### config.mk
export PLATFORM = ihp-sg13g2
export DESIGN_NAME = scoreboard_hazard_unit
export DESIGN_NICKNAME = d
export VERILOG_FILES = /design/src/rtl/params_pkg.sv /design/src/rtl/scoreboard_entry.sv /design/src/rtl/scoreboard_hazard_unit.sv
export SDC_FILE = /design/constraint.sdc
export NUM_CORES = 1
export LEC_CHECK = 0
export ABC_AREA = 1
export BUFFER_PORTS_ARGS = -buffer_cell sg13g2_buf_1
export CELL_PAD_IN_SITES_DETAIL_PLACEMENT = 1
export CELL_PAD_IN_SITES_GLOBAL_PLACEMENT = 2
export CORE_MARGIN = 17
export CORE_UTILIZATION = 41
export CTS_BUF_LIST = sg13g2_buf_8 sg13g2_buf_16
export DETAILED_ROUTE_END_ITERATION = 12
export HOLD_SLACK_MARGIN = 0.12
export PLACE_DENSITY = 0.95
export SETUP_SLACK_MARGIN = 0.15
export SYNTH_ARGS = -nofsm -noshare
export SYNTH_HDL_FRONTEND = slang
export SYNTH_HIERARCHICAL = 1
export SYNTH_SLANG_ARGS = --single-unit
export TNS_END_PERCENT = 100
### constraint.sdc
create_clock -name clk_i -period 5.4 [get_ports clk_i]
set_input_delay 0.54 -clock clk_i [delete_from_list [all_inputs] [get_ports clk_i]]
set_output_delay 0.54 -clock clk_i [all_outputs]
set_load 0.005 [all_outputs]
### src/rtl/params_pkg.sv
// Shared widths and types for the scoreboard hazard unit.
// The instruction descriptor and the per-register scoreboard entry live here.
package params_pkg;

  localparam int MAX_LAT       = 5;
  localparam int LAT_WIDTH     = $clog2(MAX_LAT + 1);
  localparam int PKG_NUM_REGS  = 32;
  localparam int PKG_REG_WIDTH = $clog2(PKG_NUM_REGS);

  typedef struct packed {
    logic [PKG_REG_WIDTH-1:0] rs1;
    logic [PKG_REG_WIDTH-1:0] rs2;
    logic                     rs1_needed;
    logic                     rs2_needed;
    logic [PKG_REG_WIDTH-1:0] rd;
    logic                     rd_valid;
    logic [LAT_WIDTH-1:0]     lat;
    logic                     is_branch;
    logic                     is_instr_mem;
  } hazard_ctrl_t;

  // cnt == 0 while pending marks a variable-latency (memory) writer.
  typedef struct packed {
    logic                 pending;
    logic [LAT_WIDTH-1:0] cnt;
  } sb_entry_t;

endpackage

### src/rtl/scoreboard_entry.sv
// One architectural register's pending bit and writeback countdown.
// cnt == 1 is the writeback cycle; pending drops at the edge closing it.
module scoreboard_entry
  import params_pkg::*;
(
  input  logic                 clk_i,
  input  logic                 rst_ni,
  input  logic                 freeze_i,
  input  logic                 set_i,
  input  logic [LAT_WIDTH-1:0] set_cnt_i,
  input  logic                 mem_clr_i,
  output sb_entry_t            entry_o
);

  sb_entry_t entry_q, entry_d;

  always_comb begin
    entry_d = entry_q;
    if (!freeze_i && entry_q.cnt != '0) begin
      entry_d.cnt = entry_q.cnt - 1'b1;
      if (entry_q.cnt == LAT_WIDTH'(1)) entry_d.pending = 1'b0;
    end
    if (mem_clr_i) entry_d.pending = 1'b0;
    if (set_i) begin
      entry_d.pending = 1'b1;
      entry_d.cnt     = set_cnt_i;
    end
  end

  always_ff @(posedge clk_i) begin
    if (!rst_ni) entry_q <= '0;
    else         entry_q <= entry_d;
  end

  assign entry_o = entry_q;

endmodule

### src/rtl/scoreboard_hazard_unit.sv
// Decode-side scoreboard: tracks in-flight writers per register, reserves the
// fixed-latency writeback port and counts outstanding memory ops.
module scoreboard_hazard_unit
  import params_pkg::*;
#(
  parameter int NUM_REGS        = PKG_NUM_REGS,
  parameter int REGISTER_WIDTH  = $clog2(NUM_REGS),
  parameter int MEM_OUTSTANDING = 1,
  parameter int IN_ORDER_BRANCH = 0
) (
  input  logic                                 clk_i,
  input  logic                                 rst_ni,
  input  logic                                 dec_valid_i,
  input  hazard_ctrl_t                         hazard_signals_i,
  input  logic                                 mem_busy_i,
  input  logic                                 mem_wb_valid_i,
  input  logic [REGISTER_WIDTH-1:0]            mem_wb_reg_i,
  output logic                                 stall_mem_o,
  output logic                                 stall_alu_o,
  output logic                                 stall_decode_o,
  output logic                                 stall_fetch_o,
  output logic                                 stall_ex_o,
  output logic                                 alu_bubble_o,
  output logic                                 issue_o,
  output logic [NUM_REGS-1:0]                  sb_busy_o,
  output logic [$clog2(MEM_OUTSTANDING+1)-1:0] mem_inflight_o
);

  localparam int MEM_CNT_W = $clog2(MEM_OUTSTANDING + 1);

  hazard_ctrl_t         hc;
  sb_entry_t            entry [NUM_REGS];
  logic [NUM_REGS-1:0]  sb_busy, mem_pend;
  logic [MAX_LAT:1]     resv_q, resv_d;
  logic [MEM_CNT_W-1:0] mem_inflight_q, mem_inflight_d, inflight_eff;
  logic [LAT_WIDTH-1:0] set_cnt;
  logic is_fixed_wr, is_mem_wr, raw1, raw2, waw, port_hz, mem_hz, br_hz;
  logic hazard, stall_decode, issue, fixed_set, mem_set, mem_issue, mem_wb_ack;

  assign hc       = hazard_signals_i;
  assign entry[0] = '0;

  for (genvar r = 1; r < NUM_REGS; r++) begin : g_entry
    scoreboard_entry u_entry (
      .clk_i     (clk_i),
      .rst_ni    (rst_ni),
      .freeze_i  (mem_busy_i),
      .set_i     ((fixed_set || mem_set) && hc.rd == PKG_REG_WIDTH'(r)),
      .set_cnt_i (set_cnt),
      .mem_clr_i (mem_wb_valid_i && mem_wb_reg_i == REGISTER_WIDTH'(r) && mem_pend[r]),
      .entry_o   (entry[r])
    );
  end

  always_comb begin
    sb_busy  = '0;
    mem_pend = '0;
    for (int r = 0; r < NUM_REGS; r++) begin
      sb_busy[r]  = entry[r].pending;
      mem_pend[r] = entry[r].pending && entry[r].cnt == '0;
    end
  end

  always_comb begin
    is_fixed_wr = hc.rd_valid && hc.rd != '0 && !hc.is_instr_mem;
    is_mem_wr   = hc.rd_valid && hc.rd != '0 && hc.is_instr_mem;
    raw1        = hc.rs1_needed && hc.rs1 != '0 && sb_busy[hc.rs1];
    raw2        = hc.rs2_needed && hc.rs2 != '0 && sb_busy[hc.rs2];
    waw         = hc.rd_valid && hc.rd != '0 && sb_busy[hc.rd];
    port_hz     = 1'b0;
    for (int k = 1; k <= MAX_LAT; k++) begin
      if (hc.lat == LAT_WIDTH'(k)) port_hz = resv_q[k];
    end
    port_hz = port_hz && is_fixed_wr;
    // A writeback to x0 retires a memory op that has no destination register.
    mem_wb_ack   = mem_wb_valid_i && mem_inflight_q != '0 &&
                   (mem_wb_reg_i == '0 || mem_pend[mem_wb_reg_i]);
    inflight_eff = mem_inflight_q - MEM_CNT_W'(mem_wb_ack);
    mem_hz       = hc.is_instr_mem && inflight_eff == MEM_CNT_W'(MEM_OUTSTANDING);
    br_hz        = (IN_ORDER_BRANCH != 0) && hc.is_branch &&
                   (|sb_busy || mem_inflight_q != '0);
    hazard       = raw1 || raw2 || waw || port_hz || mem_hz || br_hz;
    stall_decode = mem_busy_i || (dec_valid_i && hazard);
    issue        = dec_valid_i && !stall_decode;
    fixed_set    = issue && is_fixed_wr;
    mem_set      = issue && is_mem_wr;
    mem_issue    = issue && hc.is_instr_mem;
    set_cnt      = fixed_set ? hc.lat : '0;
  end

  // resv[k]: a fixed op writes back k cycles from now; a new lat-L op lands in
  // slot L-1 after this edge because the shift applies in the same cycle.
  always_comb begin
    resv_d = resv_q;
    if (!mem_busy_i) resv_d = {1'b0, resv_q[MAX_LAT:2]};
    if (fixed_set) begin
      for (int k = 2; k <= MAX_LAT; k++) begin
        if (hc.lat == LAT_WIDTH'(k)) resv_d[k-1] = 1'b1;
      end
    end
    mem_inflight_d = mem_inflight_q;
    if (mem_issue && !mem_wb_ack)      mem_inflight_d = mem_inflight_q + 1'b1;
    else if (!mem_issue && mem_wb_ack) mem_inflight_d = mem_inflight_q - 1'b1;
  end

  always_ff @(posedge clk_i) begin
    if (!rst_ni) begin
      resv_q         <= '0;
      mem_inflight_q <= '0;
    end else begin
      resv_q         <= resv_d;
      mem_inflight_q <= mem_inflight_d;
    end
  end

  assign stall_mem_o    = mem_busy_i;
  assign stall_alu_o    = mem_busy_i;
  assign stall_ex_o     = 1'b0;
  assign stall_decode_o = stall_decode;
  assign stall_fetch_o  = stall_decode;
  assign alu_bubble_o   = dec_valid_i && br_hz;
  assign issue_o        = issue;
  assign sb_busy_o      = sb_busy;
  assign mem_inflight_o = mem_inflight_q;

  a_fixed_lat : assert property (@(posedge clk_i) disable iff (!rst_ni)
    (dec_valid_i && hc.rd_valid && !hc.is_instr_mem) |->
      (hc.lat != '0 && hc.lat <= LAT_WIDTH'(MAX_LAT)));

  a_mem_wb_pending : assert property (@(posedge clk_i) disable iff (!rst_ni)
    (mem_wb_valid_i && mem_wb_reg_i != '0) |-> mem_pend[mem_wb_reg_i]);

endmodule

==> reports/results.tsv, run 1 <==
metric	value	unit
Synth area leader	dfrbpq_1	
Area Growth Syn to Fin	13.19	%
Tmin final	3339	ps
Crit. End Element	register	
Final Hold Violating Endpoints	0	
final core occ	47.14	%
Metal4 wire length	1392	um
std cell rows	59	
Metal2 wire length	29310	um
Post-CTS Setup Bufs	0	
via count	11620	
Detail Placement HPWL	42740	um
first-pass GRT wire length	83530	um
post-route cell area	23720	um2
RSZ-0062 raised after global routing	no	
Final Max Tran Viols	0	
number of global-route vias before repair	12050	
dominant synthesized flop cell	dfrbpq_1	
DIE AREA	67640	um2
Layout fillers	3913	
Routed Antenna Nets	0	
Layout Nets	2081	
Antenna Cells	0	
Clk pin slew, worst setup/hold paths	30	ps
Hold Buf Count CTS	0	
Slew HR	80.40	%
Final WS setup	2061	ps
Netlist cell types	32	
P per Cell Area	181.5	nW/um2
outcome	finished, violations left	
share of the synthesized area in the top cell type	30.16	%
Synth area leaders	dfrbpq_1 30%, nand2_1 11%, nand3_1 6.5%	
routability cong.	0.4847	
H-tree levels	5	
max-fanout violation count	1	
f_max	299.5	MHz
post-synthesis register bit count	129	
initial DRC count	621	
mapped cell area	20960	um2
Cell Count Post-Placement	1997	
Gate Count Post-Synth	1794	
vias per cell	5.675	
Skew-Pair Late Insertion Delay	390	ps
gr usage total	10.46	%
clk_skew	30.73	ps
core box area	50310	um2
DRC viols	0	
Layout Cells excl Fill	2047	
Initial Utilization	41.65	%
Synth Warn #	34	
Metal3 WL	23280	um
failing checks	fanout limit	
CP startpoint kind	primary input	
WS Path Type	in -> reg	
Die H	260.1	um
initial antenna violation count	0	
Syn Area/Cell	11.68	um2
CP arrival	3610	ps
Worst Hold Class	reg -> reg	
Setup violations, final	0	
Seq/Total Area, Yosys	30.16	%
worst vdd ir	6.515	mV
largest net degree at the start of global routing	17	
Pre-Repair DR Iteration Count	4	
sum of negative setup slack	0	ps
Horiz. Die Dim	260.1	um
I/O pin count	73	
area post-placement	22210	um2
Tap Cells	0	
root buffer cell	buf_8	
Slew @ Worst Pin	491.6	ps
hold_ws	319.6	ps
share of layout cells above drive strength 1	19.83	%
CTS Buf Count	49	
LEAKAGE	1542	nW
fin crit share	61.82	%
Post-CTS Resized	0	
GRT overflow	0	
pre-CTS setup slack	1728	ps
WL/cell	26.37	um
Max Cap Viol	0	
TritonCTS clock tree	done	
I/O Buffers	68	
CTS Sinks	129	
Design Power	4.305	mW
DRT Wirelength	53990	um
Crit Path Max Fanout	8	
WP data required	5670	ps
clock buffer depth	3	
## worst max-delay path, cell delays in order
cell	delay, ps
buf_1	140
buf_1	230
nor2_2	140
buf_1	170
nand2_1	60
o21ai_1	50
nor2_1	80
nor2_1	50
nor2_1	60
nand2_1	70
nand2_1	80
a21oi_1	90
nor2_2	70
nand4_1	170
inv_2	80
nand2b_2	140
buf_1	220
buf_1	250
buf_1	230
nor3_2	270
inv_2	130
nand2_1	60
nand2_1	70
nor2_1	90
nor2_2	50
## flip-flops by register name (all words and copies together), names as in the netlist
name / count
g_entry.u_entry/entry_o: 124
mem_inflight_o: 1
resv_q: 4
## routing by layer
layer / vias to the layer above / GRT usage [%] / part of all wire (%)
Metal3: 170 / 16.23 / 43
Metal5: - / 0 / 0.011
Metal4: 2 / 0.2421 / 2.6
Metal1: 6144 / - / -
Metal2: 5301 / 26.49 / 54
## synthesized netlist by cell type, types with 70 or more instances
cell type and instances:
nor2b_1 106, nand2_1 329, nor2_2 109, nand2_2 78, dfrbpq_1 129, inv_1 181, nor2_1 152, inv_2 70
o21ai_1 81, nand3_1 151, nor3_1 71, a21oi_1 126
## path summary, 6_finish.rpt
| path | slack (ps) | end | depth (start not counted) | start |
|---|---|---|---|---|
| setup / recovery | 2060 | g_entry[6].u_entry/entry_o[1]$_SDFFE_PN0P_ | 25 | hazard_signals_i[7] |
| hold reg to reg | 320 | resv_q[4]$_SDFF_PN0_ | 2 | resv_q[4]$_SDFF_PN0_ |
| hold / removal | 320 | resv_q[4]$_SDFF_PN0_ | 2 | resv_q[4]$_SDFF_PN0_ |
| setup reg to reg | 2320 | g_entry[6].u_entry/entry_o[1]$_SDFFE_PN0P_ | 22 | g_entry[15].u_entry/entry_o[3]$_SDFFE_PN0P_ |
## final cells by class
cell class	count	area (um2)	share of cell area, %
multi-input cells	1352	12460	52.51
tie cells	132	958.0	4.039
repair buffers	128	929.0	3.916
clock inverters	1	5.443	0.02295
clock buffers	49	1504	6.341
inverters	256	1548	6.525
flip-flops and latches	129	6320	26.64
## logic make-up (layout without fill, tap and decap cells)
kind of cell	count (synthesis)	in the layout	synth area share, %
DFF	129	129	30.16
xor gates and xnor gates	31	31	2.147
buffers and inverters	280	434	9.264
other	33	132	1.143
AOI/OAI and AO/OA	244	244	11.45
and+or+nand+nor	1077	1077	45.84
## cells in the final DEF, fill, tap and decap left out, types with 8 or more instances in the layout
cell type / n
nand2_1: 329
inv_1: 182
nor2_1: 152
nand3_1: 151
dfrbpq_1: 129
tiehi: 129
buf_1: 128
a21oi_1: 126
nor2_2: 109
nor2b_1: 106
o21ai_1: 81
nand2_2: 78
nor3_1: 71
inv_2: 70
buf_8: 33
a21oi_2: 32
nor3_2: 31
xnor2_1: 31
nor2b_2: 31
buf_16: 16
nand2b_1: 8
## report_power, final
group          total, mW  internal [mW]  switching, mW
sequential          1.83           1.62          0.210
clock               1.27          0.879          0.391
combinational       1.21          0.527          0.680
total               4.30           3.02           1.28
(Power assumes the default switching activity.)
==> run 2, diff against run 1 <==
--- a/config.mk
+++ b/config.mk
@@ -5,16 +5,16 @@
 export SDC_FILE = /design/constraint.sdc
 export NUM_CORES = 1
 export LEC_CHECK = 0
-export ABC_AREA = 1
+export ABC_AREA = 0
 export BUFFER_PORTS_ARGS = -buffer_cell sg13g2_buf_1
 export CELL_PAD_IN_SITES_DETAIL_PLACEMENT = 1
 export CELL_PAD_IN_SITES_GLOBAL_PLACEMENT = 2
 export CORE_MARGIN = 17
-export CORE_UTILIZATION = 41
+export CORE_UTILIZATION = 36
 export CTS_BUF_LIST = sg13g2_buf_8 sg13g2_buf_16
 export DETAILED_ROUTE_END_ITERATION = 12
 export HOLD_SLACK_MARGIN = 0.12
-export PLACE_DENSITY = 0.95
+export PLACE_DENSITY = 0.87
 export SETUP_SLACK_MARGIN = 0.15
 export SYNTH_ARGS = -nofsm -noshare
 export SYNTH_HDL_FRONTEND = slang
==> constraint.sdc (replaced) <==
create_clock -name clk_i -period 3 [get_ports clk_i]
set_input_delay 0.3 -clock clk_i [delete_from_list [all_inputs] [get_ports clk_i]]
set_output_delay 0.3 -clock clk_i [all_outputs]
set_load 0.005 [all_outputs]
==> run 2 against run 1 <==
- register-to-register slack worse by 1700 ps
- highest routed layer is now Metal4
- combinational power is 75% lower
- clock power grew 79%
- total power rose by 14%
- the run still ends with fanout limit unresolved
- count of clock-buffer cells in the layout unchanged
==> reports/results.tsv, run 2 <==
metric	value	unit	change
Worst Hold Class	in -> reg		was reg -> reg
Syn Area/Cell	13.54	um2	was 11.68 um2
outcome	finished, violations left		unchanged
via count	9465		was 11,620
max-fanout violation count	1		unchanged
WS Path Type	in -> out		was in -> reg
LEAKAGE	1598	nW	was 1542 nW
share of the synthesized area in the top cell type	36.81	%	was 30.16%
vias per cell	6.063		was 5.675
Synth area leader	dfrbpq_1		unchanged
Layout Nets	1595		was 2,081
post-synthesis register bit count	129		unchanged
f_max	405.6	MHz	
Synth area leaders	dfrbpq_1 37%, o21ai_1 9.1%, a21oi_1 7.0%		was dfrbpq_1 30%, nand2_1 11%, nand3_1 6.5%
Horiz. Die Dim	252.4	um	was 260.1 um
number of global-route vias before repair	9708		was 12,050
Metal3 WL	19140	um	was 23,280 um
DIE AREA	63690	um2	was 67,640 um2
failing checks	fanout limit		unchanged
clock buffer depth	3		unchanged
H-tree levels	5		unchanged
max FFs per register	124		unchanged
routability cong.	0.4695		was 0.4847
mapped cell area	17170	um2	was 20,960 um2
WP data required	2700	ps	was 5670 ps
DRT Wirelength	44650	um	was 53,990 um
Metal2 wire length	23770	um	was 29,310 um
hold depth	3		was 2
Gate Count Post-Synth	1268		was 1,794
gr usage total	9.237	%	was 10.46%
Reg2Reg Depth	13		was 22
WL/cell	28.60	um	was 26.37 um
Die H	252.4	um	was 260.1 um
dominant synthesized flop cell	dfrbpq_1		unchanged
Tmin final	2465	ps	
Slew HR	84.83	%	was 80.40%
I/O Buffers	68		unchanged
P per Cell Area	242.7	nW/um2	was 181.5 nW/um2
worst vdd ir	13.73	mV	was 6.515 mV
most frequent cells in the layout	179 x buf_1, 172 x o21ai_1, 132 x a21oi_1		was 329 x nand2_1, 182 x inv_1, 152 x nor2_1
CP startpoint kind	primary input		unchanged
final core occ	43.11	%	was 47.14%
CTS Sinks	129		unchanged
Skew-Pair Late Insertion Delay	380	ps	was 390 ps
Final Hold Violating Endpoints	0		unchanged
sum of negative setup slack	0	ps	unchanged
commonest cells in the netlist	172 x o21ai_1, 132 x a21oi_1, 129 x dfrbpq_1		was 329 x nand2_1, 181 x inv_1, 152 x nor2_1
Area Growth Syn to Fin	17.91	%	was 13.19%
largest net degree at the start of global routing	17		unchanged
most common cell after layout, fill and taps aside	buf_1		was nand2_1
I/O pin count	73		unchanged
Final Max Tran Viols	0		unchanged
CP arrival	2170	ps	was 3610 ps
Crit Path Max Fanout	8		unchanged
Detail Placement HPWL	35160	um	was 42,740 um
Top Layer Used	Metal4		was Metal5
Seq/Total Area, Yosys	36.81	%	was 30.16%
first-pass GRT wire length	68880	um	was 83,530 um
TritonCTS clock tree	done		unchanged
Slew @ Worst Pin	380.5	ps	was 491.6 ps
Routed Antenna Nets	0		unchanged
core box area	46950	um2	was 50,310 um2
Hold Buf Count CTS	0		unchanged
Metal4 wire length	1735	um	was 1392 um
RSZ-0062 raised after global routing	no		unchanged
share of layout cells above drive strength 1	6.598	%	was 19.83%
Max Cap Viol	0		unchanged
Netlist cell types	35		was 32
CTS Buf Count	49		unchanged
Antenna Cells	0		unchanged
Tap Cells	0		unchanged
initial DRC count	509		was 621
Crit. End Element	output port		was register
most numerous cell in the Yosys netlist	o21ai_1		was nand2_1
Synth Warn #	34		unchanged
initial antenna violation count	0		unchanged
std cell rows	57		was 59
DRC viols	0		unchanged
Clk pin slew, worst setup/hold paths	20	ps	was 30 ps
clk_skew	11.75	ps	was 30.73 ps
Post-CTS Resized	0		unchanged
fin crit share	82.18	%	
Post-CTS Setup Bufs	0		unchanged
Initial Utilization	36.56	%	was 41.65%
Layout fillers	3480		was 3,913
root buffer cell	buf_8		unchanged
GRT overflow	0		unchanged
Pre-Repair DR Iteration Count	5		was 4
Setup violations, final	0		unchanged
## run 2: final timing paths
kind                                                                  start                                          end  slack, ps
worst min register to register                         resv_q[4]$_SDFF_PN0_                         resv_q[4]$_SDFF_PN0_        300
worst max-delay path                                        mem_wb_reg_i[0]                                      issue_o        530
worst max register to register  g_entry[17].u_entry/entry_o[0]$_SDFFE_PN0P_  g_entry[27].u_entry/entry_o[1]$_SDFFE_PN0P_        610
worst min-delay path                                    hazard_signals_i[2]                         resv_q[2]$_SDFF_PN0_        180
## run 2: cells by family after synthesis
family / Yosys count / share of synthesized area, %
buf+inv: 131 / 5.845
flops: 129 / 36.81
other cells: 33 / 1.395
simple gates: 628 / 34.34
compound gates: 320 / 17.25
mux: 27 / 4.365
## run 2: critical path, stage by stage
cell     delay [ps]
buf_1            70
buf_2           140
buf_1           130
nor2b_2         120
buf_1           190
nand4_1         170
nand4_1         110
a22oi_1         130
nand4_1          80
nand4_1         150
buf_1           170
buf_1           120
nor2_1          150
buf_1           120
## run 2: layout make-up
class	instances	area [um2]	area share (%)
Sequential cell	129	6320	31.22
Inverter	88	479.0	2.366
Tie cell	132	958.0	4.732
Timing Repair Buffer	187	1372	6.776
Multi-Input combinational cell	975	9605	47.45
Clock buffer	49	1504	7.430
Clock inverter	1	5.443	0.02689
## run 2: power breakdown
| part | internal (mW) | total, mW | switching (mW) |
|---|---|---|---|
| Sequential | 2.34 | 2.34 | 0.00554 |
| Combinational | 0.103 | 0.302 | 0.199 |
| Clock | 1.58 | 2.27 | 0.685 |
| Total | 4.02 | 4.91 | 0.890 |
## run 2: per-layer routing
metal   vias to the layer above  track usage, %
Metal1                     4916               -
Metal2                     4355           23.63
Metal3                      194           14.13
Metal4                        0          0.2572
Metal5                        -               0
## run 2: stage by stage
| stage | setup WS, ps | area, um2 | power, mW | instances | hold WS, ps |
|---|---|---|---|---|---|
| global placement | 280.6 | 18730 | 2.655 | 1511 | 298.8 |
| global route | 274.2 | 20240 | 5.054 | 1561 | 142.5 |
| detailed placement | 233.2 | 18730 | 2.661 | 1511 | 298.4 |
| floorplan | 1087 | 17890 | 2.559 | 1367 | 278.1 |
| CTS | 494.9 | 20240 | 4.925 | 1561 | 128.1 |
| finish | 534.7 | 20240 | 4.912 | 1561 | 179.7 |
==> run 3, diff against run 2 <==
==> constraint.sdc (replaced) <==
create_clock -name clk_i -period 2.1 [get_ports clk_i]
set_input_delay 0.21 -clock clk_i [delete_from_list [all_inputs] [get_ports clk_i]]
set_output_delay 0.21 -clock clk_i [all_outputs]
set_load 0.005 [all_outputs]
==> run 3 against run 2 <==
- the run ends with fanout limit, setup timing unresolved
- utilization rose by 4.3 points
- combinational power is 80% higher
- clock power increased by 44%
- critical endpoint unchanged
- largest power group unchanged
==> reports/results.tsv, run 3 (synthesis results as in run 2) <==
metric	value	unit	change
routability cong.	0.4671		was 0.4695
TritonCTS clock tree	done		unchanged
reg2reg end	g_entry[16].u_entry/entry_o[0]$_SDFFE_PN0P_		was g_entry[27].u_entry/entry_o[1]$_SDFFE_PN0P_
Antenna Cells	0		unchanged
Power Internal	5.824	mW	was 4.021 mW
Hold Path End	resv_q[1]$_SDFF_PN0_		was resv_q[2]$_SDFF_PN0_
Tap Cells	0		unchanged
core box area	46950	um2	unchanged
clock buffer depth	3		unchanged
vias per cell	5.936		was 6.063
Horiz. Die Dim	252.4	um	unchanged
Setup violations, final	3		was 0
I/O pin count	73		unchanged
root buffer cell	buf_8		unchanged
Reg2Reg Depth	15		was 13
Routed Antenna Nets	0		unchanged
most common cell after layout, fill and taps aside	buf_1		unchanged
clk_skew	8.531	ps	was 11.75 ps
Hold Crit Start	hazard_signals_i[4]		was hazard_signals_i[2]
R2R Path Start	g_entry[20].u_entry/entry_o[3]$_SDFFE_PN0P_		was g_entry[17].u_entry/entry_o[0]$_SDFFE_PN0P_
DIE AREA	63690	um2	unchanged
max FFs per register	124		unchanged
Design Power	7.156	mW	was 4.912 mW
fin crit share	101.5	%	
Layout Nets	1758		was 1,595
outcome	finished, violations left		unchanged
initial DRC count	513		was 509
Sw Pwr	1.330	mW	was 0.8898 mW
Gate power share	7.6	%	was 6.1%
CP peak stage delay	220	ps	was 190 ps
Crit-path slowest cell	dfrbpq_1		was buf_1
hold depth	3		unchanged
CP arrival	1920	ps	was 2170 ps
Layout Cells excl Fill	1724		was 1,561
largest net degree at the start of global routing	17		unchanged
area post-placement	20090	um2	was 18,730 um2
pre-CTS setup slack	-335.4	ps	was 233.2 ps
Clk pin slew, worst setup/hold paths	30	ps	was 20 ps
Max Cap Viol	0		unchanged
I/O Buffers	68		unchanged
post-route cell area	22250	um2	was 20,240 um2
critical path cell sequence	mux4_1 -> nand3b_1 -> nand4_1 -> a221oi_1 -> and3_2 -> nand4_1 -> buf_2 -> buf_1 -> nor2_2 -> buf_2		was buf_1 -> buf_2 -> buf_1 -> nor2b_2 -> buf_1 -> nand4_1 -> nand4_1 -> a22oi_1 -> nand4_1 -> nand4_1 -> buf_1 -> buf_1 -> nor2_1 -> buf_1
worst vdd ir	6.084	mV	was 13.73 mV
Flop pwr share	46.8	%	was 47.7%
CTS Buf Count	49		unchanged
DRC viols	0		unchanged
Final Hold Violating Endpoints	0		unchanged
share of layout cells above drive strength 1	13.81	%	was 6.598%
Tmin final	2131	ps	
Slew HR	89.55	%	was 84.83%
Worst Hold Class	in -> reg		unchanged
gr usage total	10.02	%	was 9.237%
Final WS setup	-30.51	ps	was 534.7 ps
initial antenna violation count	0		unchanged
Skew-Pair Late Insertion Delay	380	ps	about the same
switching share of power	18.59	%	was 18.11%
H-tree levels	5		unchanged
first-pass GRT wire length	74800	um	was 68,880 um
max-fanout violation count	1		unchanged
DRT Wirelength	48970	um	was 44,650 um
Cell Count Post-Placement	1637		was 1,511
Clk network pwr share	45.6	%	was 46.1%
WP data required	1890	ps	was 2700 ps
CTS Sinks	129		unchanged
Final Max Tran Viols	0		unchanged
P per Cell Area	321.7	nW/um2	was 242.7 nW/um2
Die H	252.4	um	unchanged
WS Path Type	reg -> out		was in -> out
r2r setup slk	10	ps	was 610 ps
CP startpoint kind	register		was primary input
Detail Placement HPWL	37540	um	was 35,160 um
Layout fillers	3457		was 3,480
number of global-route vias before repair	10340		was 9,708
f_max	469.4	MHz	
Pre-Repair DR Iteration Count	5		unchanged
hold_ws	146.9	ps	was 179.7 ps
Crit. End Element	output port		unchanged
GRT overflow	0		unchanged
Initial Utilization	36.56	%	unchanged
WL/cell	28.40	um	was 28.60 um
most frequent cells in the layout	261 x buf_1, 172 x o21ai_1, 129 x a21oi_1, 129 x tiehi		was 179 x buf_1, 172 x o21ai_1, 132 x a21oi_1
Area Growth Syn to Fin	29.58	%	was 17.91%
failing checks	fanout limit, setup timing		was fanout limit
LEAKAGE	1485	nW	was 1598 nW
std cell rows	57		unchanged
via count	10230		was 9,465
Crit Path Max Fanout	6		was 8
RSZ-0062 raised after global routing	yes		was no
Slew @ Worst Pin	262.0	ps	was 380.5 ps
## run 3: metrics by stage
step           setup TNS [ps]  utilization [%]
2_1_floorplan               0                -
3_3_place_gp           -17500            42.79
3_5_place_dp           -22030            42.79
4_1_cts                     0            46.92
5_1_grt                 -4113            47.38
6_report               -56.76            47.38
## run 3: worst max-delay path by stage
stage	to	start
2_1_floorplan	g_entry[18].u_entry/entry_o[0]$_SDFFE_PN0P_	hazard_signals_i[18]
3_3_place_gp	g_entry[17].u_entry/entry_o[1]$_SDFFE_PN0P_	mem_wb_reg_i[1]
3_5_place_dp	g_entry[17].u_entry/entry_o[1]$_SDFFE_PN0P_	mem_wb_reg_i[1]
4_1_cts	stall_decode_o	g_entry[28].u_entry/entry_o[3]$_SDFFE_PN0P_
5_1_grt	issue_o	g_entry[28].u_entry/entry_o[3]$_SDFFE_PN0P_
6_report	issue_o	g_entry[20].u_entry/entry_o[3]$_SDFFE_PN0P_
## run 3: per-layer routing
| metal | wire length, um | GRT usage, % | vias up | share of wire (%) |
|---|---|---|---|---|
| Metal1 | - | - | 5259 | - |
| Metal2 | 26720 | 26.29 | 4718 | 55 |
| Metal3 | 20260 | 14.79 | 256 | 41 |
| Metal4 | 1980 | 0.2910 | 0 | 4.0 |
| Metal5 | 0 | 0 | - | 0 |
## run 3: layout make-up
cell class	instances	area, um2	share of cell area (%)
Clock buffer	49	1504	6.761
Tie cell	132	958.0	4.306
Multi-Input combinational cell	975	9770	43.92
Clock inverter	1	5.443	0.02447
Sequential cell	129	6349	28.54
Timing Repair Buffer	350	3144	14.13
Inverter	88	515.3	2.316
## run 3: worst max-delay path, delay by kind of cell (launching register included)
kind	cells	cell delay, ps
AOI/OAI and AO/OA	1	120
buffers and inverters	3	330
DFF	1	220
muxes	1	220
and+or+nand+nor	5	660
## run 3: repair_timing
item	CTS	global route
hold buffers	3	0
setup buffers	21	13
pin swaps	21	17
endpoints found under the setup margin	127	127
gates resized for setup	48	25
hold endpoints to repair	2	0
## run 3: power by group through the flow
stage | Combinational, mW | Clock [mW] | Sequential (mW)
after floorplan | 0.284 | 0 | 3.37
after detailed placement | 0.489 | 0 | 3.38
final | 0.544 | 3.26 | 3.35
after global routing | 0.596 | 3.42 | 3.35
after CTS | 0.516 | 3.28 | 3.35
after global placement | 0.480 | 0 | 3.37
